`config.mk`:
```
export PLATFORM = ihp-sg13g2
export DESIGN_NAME = hist_eq_lut_builder
export DESIGN_NICKNAME = d
export VERILOG_FILES = /design/src/rtl/hist_eq_pkg.sv /design/src/rtl/lut_divider.sv /design/src/rtl/hist_eq_lut_builder.sv
export SDC_FILE = /design/constraint.sdc
export NUM_CORES = 1
export LEC_CHECK = 0
export BUFFER_PORTS_ARGS = -buffer_cell sg13g2_buf_2
export CAP_MARGIN = 20
export CORE_MARGIN = 20
export CORE_UTILIZATION = 50
export DETAILED_ROUTE_END_ITERATION = 8
export GPL_ROUTABILITY_DRIVEN = 0
export PLACE_DENSITY_LB_ADDON = 0.3
export SLEW_MARGIN = 15
export SYNTH_ARGS = -nofsm -noshare
export SYNTH_HDL_FRONTEND = slang
export SYNTH_HIERARCHICAL = 1
export SYNTH_SLANG_ARGS = --single-unit
```
`constraint.sdc`:
```
create_clock -name clk -period 7.2 [get_ports clk]
set_clock_uncertainty 0.2 [all_clocks]
set_input_delay 1.44 -clock clk [delete_from_list [all_inputs] [get_ports clk]]
set_output_delay 1.44 -clock clk [all_outputs]
set_load 0.03 [all_outputs]
```
`src/rtl/hist_eq_pkg.sv`:
```
// Shared constants and state encoding for the histogram-equalisation LUT builder.
package hist_eq_pkg;

  localparam int BINS           = 256;
  localparam int DEF_HIST_WIDTH = 16;
  localparam int CDF_W          = DEF_HIST_WIDTH + 8;
  localparam int NUM_W          = CDF_W + 9;

  localparam int SUM_CYCLES     = 257;
  localparam int BIN_CYCLES     = 11;
  localparam int TOTAL_LATENCY  = SUM_CYCLES + 1 + BINS * BIN_CYCLES + 1;

  typedef enum logic [2:0] {
    IDLE,
    SUM,
    CHECK,
    MAP_RD,
    MAP_WAIT,
    DIV,
    WRITE,
    DONE
  } state_t;

endpackage

```
`src/rtl/lut_divider.sv`:
```
// Eight-step restoring divider; the caller guarantees dividend < 256*divisor.
module lut_divider #(
  parameter int NUM_W = 33,
  parameter int DEN_W = 24
) (
  input  logic             clk,
  input  logic             rst,
  input  logic             start,
  input  logic [NUM_W-1:0] dividend,
  input  logic [DEN_W-1:0] divisor,
  output logic             done,
  output logic [7:0]       quotient
);

  logic [NUM_W-1:0] rem;
  logic [NUM_W-1:0] dsh;
  logic [2:0]       step;
  logic             run;
  logic             ge;

  assign ge   = rem >= dsh;
  assign done = run && (step == 3'd7);

  // divisor starts aligned to quotient bit 7 and walks down one bit per cycle
  always_ff @(posedge clk or negedge rst) begin
    if (!rst) begin
      rem      <= '0;
      dsh      <= '0;
      step     <= '0;
      run      <= 1'b0;
      quotient <= '0;
    end else if (start) begin
      rem      <= dividend;
      dsh      <= NUM_W'(divisor) << 7;
      step     <= '0;
      run      <= 1'b1;
      quotient <= '0;
    end else if (run) begin
      if (ge) rem <= rem - dsh;
      quotient <= {quotient[6:0], ge};
      dsh      <= dsh >> 1;
      step     <= step + 3'd1;
      if (step == 3'd7) run <= 1'b0;
    end
  end

endmodule

```
`src/rtl/hist_eq_lut_builder.sv`:
```
// Reads a 256-bin histogram twice and writes a 256-entry equalisation LUT.
// Optional macro HIST_EQ_LUT_ROUND_EN: round-to-nearest instead of truncating division.
//
// state    | meaning
// IDLE     | wait for start, clear accumulators
// SUM      | stream all bins, accumulate total and first non-zero bin
// CHECK    | form denominator, detect flat frame
// MAP_RD   | address bin i
// MAP_WAIT | accumulate cdf, form numerator, kick divider
// DIV      | eight divider steps
// WRITE    | write LUT entry i
// DONE     | one-cycle completion pulse
module hist_eq_lut_builder
  import hist_eq_pkg::*;
#(
  parameter int HIST_WIDTH = 16,
  parameter int OUT_WIDTH  = 8
) (
  input  logic                  clk,
  input  logic                  rst,
  input  logic                  start,
  output logic [7:0]            hist_addr,
  input  logic [HIST_WIDTH-1:0] hist_data,
  output logic                  lut_we,
  output logic [7:0]            lut_addr,
  output logic [OUT_WIDTH-1:0]  lut_data,
  output logic                  busy,
  output logic                  done,
  output logic                  flat
);

  localparam int CW = HIST_WIDTH + 8;
  localparam int NW = CW + 9;
  localparam logic [NW-1:0] SCALE = NW'(255);

  state_t        state, state_nx;
  logic [8:0]    sum_cnt;
  logic [7:0]    bin_idx;
  logic [CW-1:0] total, cdf, cdf_min, denom, cdf_nx;
  logic [NW-1:0] num_nx;
  logic          div_start, div_done;
  logic [7:0]    quot;

  always_ff @(posedge clk or negedge rst) begin
    if (!rst) state <= IDLE;
    else      state <= state_nx;
  end

  always_comb begin
    state_nx = state;
    case (state)
      IDLE:     if (start) state_nx = SUM;
      SUM:      if (sum_cnt == 9'(SUM_CYCLES - 1)) state_nx = CHECK;
      CHECK:    state_nx = MAP_RD;
      MAP_RD:   state_nx = MAP_WAIT;
      MAP_WAIT: state_nx = DIV;
      DIV:      if (div_done) state_nx = WRITE;
      WRITE:    state_nx = (bin_idx == 8'(BINS - 1)) ? DONE : MAP_RD;
      DONE:     state_nx = IDLE;
      default:  state_nx = IDLE;
    endcase
  end

  always_comb begin
    cdf_nx = cdf + CW'(hist_data);
    num_nx = '0;
    if (cdf_nx >= cdf_min) num_nx = NW'(cdf_nx - cdf_min) * SCALE;
`ifdef HIST_EQ_LUT_ROUND_EN
    num_nx = num_nx + NW'(denom >> 1);
`endif
  end

  // sum_cnt 1..256 carries the data for bin sum_cnt-1 (one-cycle RAM latency)
  always_ff @(posedge clk or negedge rst) begin
    if (!rst) begin
      sum_cnt <= '0;
      bin_idx <= '0;
      total   <= '0;
      cdf     <= '0;
      cdf_min <= '0;
      denom   <= '0;
      flat    <= 1'b0;
    end else begin
      case (state)
        IDLE: begin
          sum_cnt <= '0;
          bin_idx <= '0;
          total   <= '0;
          cdf     <= '0;
          cdf_min <= '0;
          denom   <= '0;
          if (start) flat <= 1'b0;
        end
        SUM: begin
          sum_cnt <= sum_cnt + 9'd1;
          if (sum_cnt != 9'd0) begin
            total <= total + CW'(hist_data);
            if (cdf_min == '0 && hist_data != '0) cdf_min <= CW'(hist_data);
          end
        end
        CHECK: begin
          denom <= total - cdf_min;
          flat  <= (total == cdf_min);
        end
        MAP_WAIT: cdf <= cdf_nx;
        WRITE:    bin_idx <= bin_idx + 8'd1;
        default: ;
      endcase
    end
  end

  // a flat frame still runs the divider so every bin takes the same time
  assign div_start = (state == MAP_WAIT);

  lut_divider #(
    .NUM_W (NW),
    .DEN_W (CW)
  ) u_div (
    .clk      (clk),
    .rst      (rst),
    .start    (div_start),
    .dividend (flat ? '0 : num_nx),
    .divisor  (denom),
    .done     (div_done),
    .quotient (quot)
  );

  assign hist_addr = (state == SUM) ? sum_cnt[7:0] : bin_idx;
  assign lut_we    = (state == WRITE);
  assign lut_addr  = lut_we ? bin_idx : 8'd0;
  assign lut_data  = !lut_we ? '0 : (flat ? OUT_WIDTH'(bin_idx) : OUT_WIDTH'(quot));
  assign busy      = (state != IDLE);
  assign done      = (state == DONE);

endmodule

```
==> results of run 1 <==
[sequential cells by signal, indices dropped and copies added, names as in the netlist, 9 cells and up]
signal,cells
u_div/rem,33
sum_cnt,9
cdf,24
denom,24
total,24
cdf_min,16
u_div/dsh,31
[power by group]
group,switching (mW),internal [mW]
clock,0.397,0.989
sequential,0.0679,1.44
combinational,3.15,2.21
total,3.61,4.64
[metal layers]
metal | GRT usage | vias to the layer above | wire (um)
Metal5 | 0 | - | 80
Metal4 | 0.00526 | 11 | 6750
Metal3 | 0.193 | 1085 | 51700
Metal2 | 0.265 | 14100 | 55300
Metal1 | - | 15300 | -
[cell usage in the layout, fill, tap and decap left out, types with 131 or more instances in the layout]
| cell | netlist | routed |
|---|---|---|
| buf_1 | 333 | 721 |
| o21ai_1 | 449 | 449 |
| nand2_1 | 423 | 408 |
| nor2_1 | 393 | 385 |
| xnor2_1 | 293 | 293 |
| a21oi_1 | 272 | 257 |
| dfrbpq_1 | 185 | 185 |
| nand3_1 | 184 | 184 |
| inv_1 | 160 | 167 |
| buf_2 | 143 | 159 |
| nor3_1 | 150 | 134 |
| a22oi_1 | 131 | 131 |
[logic make-up (layout without fill, tap and decap cells)]
kind of cell | after synthesis | after routing | synth area share
xor gates and xnor gates | 369 | 369 | 0.110
DFF | 185 | 185 | 0.186
buffers and inverters | 728 | 1122 | 0.128
muxes | 61 | 61 | 0.0228
AOI/OAI and AO/OA | 1096 | 1096 | 0.232
other | 1 | 1 | 0.000149
and+or+nand+nor | 1758 | 1758 | 0.321
[worst min-delay path: stages, from the launching register on]
cell and delay [ns]:
dfrbpq_1 0.17, nand2_1 0.04, o21ai_1 0.04
[path summary, 6_finish.rpt]
kind / end / slack (ns)
worst min-delay path: denom[16]$_DFFE_PN0P_ / 0.08
worst min register to register: denom[16]$_DFFE_PN0P_ / 0.08
worst max register to register: u_div/rem[28]$_DFFE_PN0P_ / 1.03
max in group asynchronous: state[0]$_DFFE_PN0P_ / 4.18
worst max-delay path: u_div/rem[28]$_DFFE_PN0P_ / 0.24
min in group asynchronous: u_div/rem[32]$_DFFE_PN0P_ / 1.18
[metrics by stage]
| stage | std cells | worst slack [ns] | hold WS, ns | instance area [um^2] | total power [mW] |
|---|---|---|---|---|---|
| 6_report | 4592 | 0.242 | 0.0849 | 53200 | 8.26 |
| 3_5_place_dp | 4380 | -0.103 | 0.0791 | 49100 | 6.50 |
| 3_3_place_gp | 4380 | -0.00239 | 0.0753 | 49100 | 6.42 |
| 5_1_grt | 4592 | -0.109 | 0.100 | 53200 | 8.83 |
| 4_1_cts | 4436 | 0.184 | 0.0850 | 51300 | 7.90 |
| 2_1_floorplan | 4198 | 0.339 | 0.0625 | 48600 | 4.98 |
[area by class of cell]
cell class                 instances  area [um^2]  share of cell area
clock buffer                      49         2220              0.0418
sequential                       185         9060               0.170
inverter                         160          871              0.0164
multi-input combinational       3284        33800               0.636
clock inverter                     7         38.1            0.000716
tie                                1         7.26            0.000136
timing repair buffer             906         7180               0.135
[what timing repair did]
item / 4_1_cts / 5_1_grt
setup buffers: 0 / 157
endpoints found under the setup margin: 0 / 7
resized for setup: 0 / 138
hold buffers: 0 / 0
==> results.md, run 1 <==
- Boundary Pins: 47
- WL final: 114 mm
- Min-delay worst type: register to register
- CTS tree: done
- Vias in the first global route: 28300
- Synthesized instance count: roughly 4200
- Crit path from: hist_data[1]
- Clk root buf: buf_16
- FP Rows: 81
- H-tree depth: 5
- Starting Density: 0.510
- Skew-Pair Late Insertion Delay: 0.30 ns
- Nets@finish: 4606
- Die Area: around 0.12 mm^2
- Hold Startpoint: denom[16]$_DFFE_PN0P_
- Worst slew pin tran: 0.651 ns
- Via density: 6.62
- Share of post-route cells with drive strength above 1: 0.0821
- Crit path max fanout: 6
- CP Capture Type: register
- Failing checks: fanout limit
- Crit path buf inv count: 9
- Fill cells: between 5000 and 6000
- Finish-stage setup viols: 0
- Largest net degree at the start of global routing: 17
- Core ar.: 0.0954 mm^2
- Area Growth Syn to Fin: 9.42%
- Post-synth top area share: 0.186
- Most used cell, CP: a221oi_1
- Cell with the most instances after synthesis: o21ai_1
- Syn_area_per_cell: between 10 and 15 um^2
- Hold Path Depth: 2
- Slew HR: 0.740
- Die Y: 352 um
- Post-layout util: 0.558
- Worst-case clock buffer depth: 3
- Vias post-DR: between 30000 and 40000
- Dominant cell type by area after synthesis: dfrbpq_1
- Crit-path slowest cell: a221oi_1
- Delay-heaviest family, CP: compound AO/OA/AOI/OAI gates
- Final hold viol count: 0
- RSZ-0062 raised after global routing: yes
- Number of well taps: 0
- Seq/Total Area, Yosys: 0.186
- Crit Path Category: input port to register
- Die W: roughly 350 um
- Slowest stage delay, CP: approximately 0.35 ns
- Detailed Place HPWL: between 90 and 100 mm
- # DRC: 0
- Crit path arrival time: 6.93 ns
- Synthesized area: 0.0486 mm^2
- Iter 0 DRT Violations: between 1500 and 2000
- Count of state elements after synthesis: 185
- Synth cell count leaders: 449 x o21ai_1, 423 x nand2_1, 393 x nor2_1, 333 x buf_1, 293 x xnor2_1
- Fin crit share: 0.966
- GRT Total Usage: 0.114
- Leak Pwr: approximately 2900 nW
- Grt ovf: 0
- CTS buffer count: 49
- DRT Pass-1 Iters: 5
- Distinct cells, synth: 40
- Worst Reg-to-Reg Cells: 43
- Antenna Diode Count: 0
- Worst vdd ir: ~12 mV
- RR Startpoint: cdf[0]$_DFFE_PN0P_
- CTS clk-pin slew, worst paths: 0.02 ns
- # Max-Cap Violations: 0
- Crit. path cell count: 42
- Initial antenna violation count: 0
- WL/cell: 24.8 um
- PortBufs: 46
- DRT antenna net count: 0
- Final Max Tran Viols: 0
- Status: complete, but fails checks
- Synth Warn #: 4
- Syn nets: 4217
- Main flop type after synthesis: dfrbpq_1
- Max frequency: 144 MHz
- First-pass GRT wire length: roughly 180 mm
- Setup_tns: 0 ns
- CP Launch Type: input port
- Critical Path RT: roughly 7 ns
- Synth area leaders: dfrbpq_1 19%, xnor2_1 8.7%, o21ai_1 8.4%
- Max-fanout violation count: 1
- Min cycle time layout: 6.96 ns
- Clock sinks: between 150 and 200
- Cell area power density: 155 mW/mm^2
No activity file was read; power rests on OpenSTA's default activity.
==> run 2, diff against run 1 <==
==> constraint.sdc (replaced) <==
create_clock -name clk -period 7.2 [get_ports clk]
set_clock_uncertainty 0.2 [all_clocks]
set_input_delay 1.44 -clock clk [delete_from_list [all_inputs] [get_ports clk]]
set_output_delay 1.44 -clock clk [all_outputs]
set_load 0.005 [all_outputs]
==> run 2 against run 1 <==
The run still ends with fanout limit unresolved. Total power shrank 0.29%. Global-route usage shrank 0.075 points. Cell area grew 0.24%.
==> results.md, run 2 (same netlist as run 1, synthesis figures left out) <==
- Reg-to-reg slack, setup: 1.14 ns (+0.11 ns)
- RR Endpoint: u_div/rem[28]$_DFFE_PN0P_
- Setup_tns: 0 ns (unchanged)
- RSZ-0062 raised after global routing: yes
- Nets@finish: 4619 (+0.28%)
- Min cycle time layout: 6.99 ns (+0.0370 ns)
- DRT antenna net count: 0 (unchanged)
- Largest net degree at the start of global routing: 17 (unchanged)
- Status: complete, but fails checks
- Final hold slack: 0.0913 ns (+0.00639 ns)
- FP Rows: 81 (unchanged)
- CTS tree: done
- Worst Reg-to-Reg Cells: 44 (+2.3%)
- First-pass GRT wire length: 175 mm (-0.36%)
- Min-delay worst type: register to register
- Fin crit share: 0.971 (+0.00514)
- Antenna Diode Count: 0 (unchanged)
- # DRC: 0 (unchanged)
- Crit path arrival time: 6.95 ns (+0.02 ns)
- GRT Total Usage: 0.113 (-0.000747)
- Critical Path RT: 7.16 ns (about the same)
- CTS buffer count: 49 (unchanged)
- Crit-path slowest cell: o21ai_1
- Final hold viol count: 0 (unchanged)
- Max FFs per register: 33 (unchanged)
- Die W: 352 um (unchanged)
- CTS clk-pin slew, worst paths: 0.02 ns (about the same)
- Vias in the first global route: 28400 (+0.52%)
- Leak Pwr: 2870 nW (-0.46%)
- CP Launch Type: input port
- Final WS setup: 0.205 ns (-0.0370 ns)
- Dpl ws: -0.297 ns (-0.193 ns)
- Biggest regs: u_div/rem (33), u_div/dsh (31)
- Area Growth Syn to Fin: 9.69%
- Initial antenna violation count: 0 (unchanged)
- Post-placement cell area: 0.0491 mm^2 (about the same)
- Die Area: 0.124 mm^2 (unchanged)
- Core ar.: 0.0954 mm^2 (unchanged)
- Worst vdd ir: 12.9 mV (+4.1%)
- Worst slew pin tran: 0.659 ns (+0.00861 ns)
- # Max-Cap Violations: 0 (unchanged)
- Most used cell, CP: o21ai_1
- Slowest stage delay, CP: 0.20 ns (-0.15 ns)
- Crit Path Category: input port to register
- Hold Startpoint: denom[3]$_DFFE_PN0P_
- Crit path buf inv count: 11 (+2)
- Die Y: 352 um (unchanged)
- Worst-case clock buffer depth: 3 (unchanged)
- H-tree depth: 5 (unchanged)
- Skew-Pair Late Insertion Delay: 0.29 ns (about the same)
- CP Capture Type: register
- Starting Density: 0.510 (unchanged)
- Failing checks: fanout limit
- Boundary Pins: 47 (unchanged)
- Grt ovf: 0 (unchanged)
- WL/cell: 24.7 um (-0.27%)
- Commonest non-fill, non-tap cell in the layout: buf_1
- Iter 0 DRT Violations: 1785 (-2.0%)
- RR Startpoint: cdf[1]$_DFFE_PN0P_
- Biggest register: u_div/rem
- Hold buffer count at CTS: 0 (unchanged)
- Clock sinks: 185 (unchanged)
- Number of well taps: 0 (unchanged)
- Cell area power density: 154 mW/mm^2 (-0.53%)
- Detailed Place HPWL: 90.6 mm (-0.80%)
- Hold Path Depth: 2 (unchanged)
- Crit path from: hist_data[1]
- Share of post-route cells with drive strength above 1: 0.0847 (+0.00259)
- Crit path max fanout: 8 (+2)
- PortBufs: 46 (unchanged)
- WL final: 114 mm (about the same)
- Finish-stage setup viols: 0 (unchanged)
- Max-fanout violation count: 1 (unchanged)
- Max frequency: 143 MHz (-0.53%)
- DRT Pass-1 Iters: 5 (unchanged)
- Final Max Tran Viols: 0 (unchanged)
- Delay-heaviest family, CP: compound AO/OA/AOI/OAI gates
- Most frequent cells in the layout: 719 x buf_1, 449 x o21ai_1, 411 x nand2_1
- Layout Cell Area excl Fill: 0.0534 mm^2 (+0.24%)
- Via density: 6.62 (about the same)
- Hold Path Sink: denom[3]$_DFFE_PN0P_
- Power, Total: 8.23 mW (-0.29%)
- Slew HR: 0.737 (-0.00343)
- Clk root buf: buf_16
- Vias post-DR: 30500 (+0.22%)
-- run 2: cell type report --
| cell class | instances | area, um^2 |
|---|---|---|
| Multi-Input combinational cell | 3284 | 33900 |
| Clock inverter | 7 | 38.1 |
| Fill cell | 5670 | 42000 |
| Sequential cell | 185 | 9060 |
| Timing Repair Buffer | 919 | 7300 |
| Inverter | 160 | 871 |
| Tie cell | 1 | 7.26 |
| Clock buffer | 49 | 2220 |
-- run 2: per-stage QoR --
stage                      util  std cells
after floorplan               -       4198
after global placement    0.514       4381
after detailed placement  0.514       4381
after CTS                 0.538       4437
after global routing      0.559       4605
final                     0.559       4605
-- run 2: worst max-delay path by stage --
stage / end / slack [ns] / depth (start not counted)
floorplan: u_div/rem[28]$_DFFE_PN0P_ / 0.34 / 48
global placement: u_div/rem[31]$_DFFE_PN0P_ / -0.16 / 45
detailed placement: u_div/rem[28]$_DFFE_PN0P_ / -0.30 / 42
CTS: u_div/rem[28]$_DFFE_PN0P_ / 0.004 / 42
global route: u_div/rem[28]$_DFFE_PN0P_ / -0.19 / 43
finish: u_div/rem[28]$_DFFE_PN0P_ / 0.21 / 45
-- run 2: per-layer routing --
metal / track usage / wire (um)
Metal2: 0.266 / 54600
Metal5: 0 / 86
Metal3: 0.192 / 52100
Metal4: 0.00229 / 7110
-- run 2: worst register-to-register path, delay by kind of cell (launching register included) --
kind,cells,stage delay (ns)
AO/OA/AOI/OAI,17,2.22
XOR/XNOR,5,0.72
buffers and inverters,10,1.21
flip-flops,1,0.23
AND/OR/NAND/NOR,12,1.33
-- run 2: where the power goes --
part | total, mW | switching [mW] | internal (mW)
combinational | 5.34 | 3.11 | 2.23
clock | 1.38 | 0.394 | 0.988
sequential | 1.51 | 0.0675 | 1.44
-- run 2: repair_timing --
item	in CTS	in global routing
hold endpoints to repair	0	0
resized for setup	0	154
endpoints found under the setup margin	0	9
setup buffers	0	169
==> run 3, diff against run 2 <==
- SETUP_SLACK_MARGIN: not set -> 0.15
- clock period: 7.2 -> 8.73 ns (I/O delays scaled with it)
==> run 3 against run 2 <==
The run still ends with fanout limit unresolved. Critical path depth decreased by 5. Register-to-register slack improved by 0.61 ns. Clock power decreased by 17%. Global-route usage decreased by 0.40 points. Flip-flop and latch count unchanged. Total power decreased by 26%. Die area unchanged. Non-clock buffer count decreased by 515. Combinational power decreased by 30%. Cell count decreased by 11%. Worst setup slack improved by 0.40 ns. Largest power group unchanged.
==> results.md, run 3 (same netlist as run 1, synthesis figures left out) <==
- Cell area power density: 125 mW/mm^2 (-19%)
- Gate power share: 0.609 (-0.039)
- Detailed Place HPWL: 86.8 mm (-4.2%)
- Vias post-DR: 28400 (-6.9%)
- Max FFs per register: 33 (unchanged)
- Clock Power Share: 0.187 (+0.019)
- Power share of the sequential group: 0.204 (+0.021)
- Dpl ws: 0.148 ns (+0.445 ns)
- Critical Path RT: 8.70 ns (+1.54 ns)
- Die Area: 0.124 mm^2 (unchanged)
- Final WS setup: 0.607 ns (+0.401 ns)
- H-tree depth: 5 (unchanged)
- Delay-heaviest family, CP: simple AND/OR/NAND/NOR gates
- Crit-path slowest cell: a221oi_1
- Clk root buf: buf_16
- DRT antenna net count: 0 (unchanged)
- Failing checks: fanout limit
- Sw frac: 0.442 (+0.00872)
- CP Launch Type: input port
- Antenna Diode Count: 0 (unchanged)
- Fill cells: 5913 (+4.3%)
- Post-placement cell area: 0.0460 mm^2 (-6.3%)
- Boundary Pins: 47 (unchanged)
- Final Max Tran Viols: 0 (unchanged)
- # DRC: 0 (unchanged)
- Crit path buf inv count: 7 (-4)
- Number of well taps: 0 (unchanged)
- Final hold slack: 0.0934 ns (+0.00212 ns)
- Setup_tns: 0 ns (unchanged)
- Slew HR: 0.728 (-0.00870)
- Starting Density: 0.510 (unchanged)
- Die Y: 352 um (unchanged)
- Layout Cell Area excl Fill: 0.0487 mm^2 (-8.8%)
- Share of post-route cells with drive strength above 1: 0.0438 (-0.0409)
- CTS clk-pin slew, worst paths: 0.02 ns (about the same)
- Biggest register: u_div/rem
- Min cycle time layout: 8.12 ns
- Worst slew pin tran: 0.681 ns (+0.0218 ns)
- Crit Path Category: input port to register
- CP Capture Type: register
- Commonest non-fill, non-tap cell in the layout: o21ai_1
- Fin crit share: 0.931
- GRT Total Usage: 0.109 (-0.00398)
- Crit path max fanout: 7 (-1)
- RSZ-0062 raised after global routing: no
- Leak Pwr: 3100 nW (+8.2%)
- Grt ovf: 0 (unchanged)
- Area Growth Syn to Fin: 0.0710%
- Metal3 WL: 50.0 mm (-4.0%)
- Biggest regs: u_div/rem (33), u_div/dsh (31)
- First-pass GRT wire length: 168 mm (-3.8%)
- WL/cell: 26.3 um (+6.3%)
- Worst-case clock buffer depth: 3 (unchanged)
- Hold buffer count at CTS: 0 (unchanged)
- DRT Pass-1 Iters: 5 (unchanged)
- Worst vdd ir: 6.34 mV (-51%)
- Slowest stage delay, CP: 0.33 ns (+0.13 ns)
- Nets@finish: 4104 (-11%)
- Max-fanout violation count: 1 (unchanged)
- Psw: 2.70 mW (-24%)
- Metal4 wire length: 6.14 mm (-14%)
- Status: complete, but fails checks
- Via density: 6.94 (+4.8%)
- Skew-Pair Late Insertion Delay: 0.30 ns (about the same)
- FP Rows: 81 (unchanged)
- # Max-Cap Violations: 0 (unchanged)
- Die W: 352 um (unchanged)
- Iter 0 DRT Violations: 1816 (+1.7%)
- WL final: 108 mm (-5.6%)
- Finish-stage setup viols: 0 (unchanged)
- Vias in the first global route: 27000 (-5.0%)
- Largest net degree at the start of global routing: 17 (unchanged)
- Clock sinks: 185 (unchanged)
- CTS tree: done
- Crit path arrival time: 8.10 ns (+1.15 ns)
- Min-delay worst type: register to register
- Multi-input gate area: 0.0334 mm^2 (-1.3%)
- Final hold viol count: 0 (unchanged)
- Sequential cell area: 0.00906 mm^2 (unchanged)
- Metal2 WL: 51.3 mm (-6.1%)
- Most frequent cells in the layout: 449 x o21ai_1, 418 x nand2_1, 392 x nor2_1
- Int Power: 3.40 mW (-27%)
- Core ar.: 0.0954 mm^2 (unchanged)
- Power, Total: 6.11 mW (-26%)
- Initial antenna violation count: 0 (unchanged)
- PortBufs: 46 (unchanged)
- Max frequency: 123 MHz
- CTS buffer count: 49 (unchanged)
run 3: cell count changes in the layout (fill, tap and decap cells not counted), sizes merged:
| cell | delta |
|---|---|
| buf | -515 |
run 3: routing by layer:
layer | up-vias | share of wire | GRT usage
Metal1 | 14300 | - | -
Metal2 | 13100 | 0.48 | 0.255
Metal3 | 960 | 0.46 | 0.187
Metal4 | 23 | 0.057 | 0.00256
Metal5 | - | 0.0012 | 0
run 3: metrics by stage:
stage,utilization,cells
2_1_floorplan,-,4198
3_3_place_gp,0.482,3985
3_5_place_dp,0.482,3985
4_1_cts,0.506,4041
5_1_grt,0.510,4090
6_report,0.510,4090
run 3: path summary, 6_finish.rpt:
| check | from | end | slack (ns) | cells past startpoint |
|---|---|---|---|---|
| max | hist_data[5] | u_div/rem[28]$_DFFE_PN0P_ | 0.61 | 40 |
| min | denom[17]$_DFFE_PN0P_ | denom[17]$_DFFE_PN0P_ | 0.09 | 2 |
| max reg2reg | cdf[0]$_DFFE_PN0P_ | u_div/rem[28]$_DFFE_PN0P_ | 1.75 | 40 |
| min reg2reg | denom[17]$_DFFE_PN0P_ | denom[17]$_DFFE_PN0P_ | 0.09 | 2 |
| max in group asynchronous | rst | sum_cnt[6]$_DFFE_PN0P_ | 5.02 | 9 |
| min in group asynchronous | rst | u_div/rem[32]$_DFFE_PN0P_ | 1.48 | 1 |
run 3: cell type report:
class | count | share of cell area
timing repair buffer | 404 | 0.0630
sequential | 185 | 0.186
clock inverter | 7 | 0.000783
clock buffer | 49 | 0.0457
multi-input combinational | 3284 | 0.686
tie | 1 | 0.000149
inverter | 160 | 0.0179
run 3: timing repair:
item,CTS,global route
setup endpoints to repair,0,6
gates resized for setup,0,11
setup buffers,0,49
run 3: power by group through the flow:
stage / registers (mW) / clock network [mW] / logic [mW]
2_1_floorplan: 1.20 / 0 / 2.91
3_3_place_gp: 1.25 / 0 / 3.59
3_5_place_dp: 1.25 / 0 / 3.62
4_1_cts: 1.24 / 1.14 / 3.64
5_1_grt: 1.25 / 1.18 / 4.12
6_report: 1.25 / 1.14 / 3.72
run 3: worst min-delay path: cells and delay by family, from the launching register on:
family / cells / cell delay [ns]
compound gates: 1 / 0.04
simple gates: 1 / 0.04
flops: 1 / 0.18
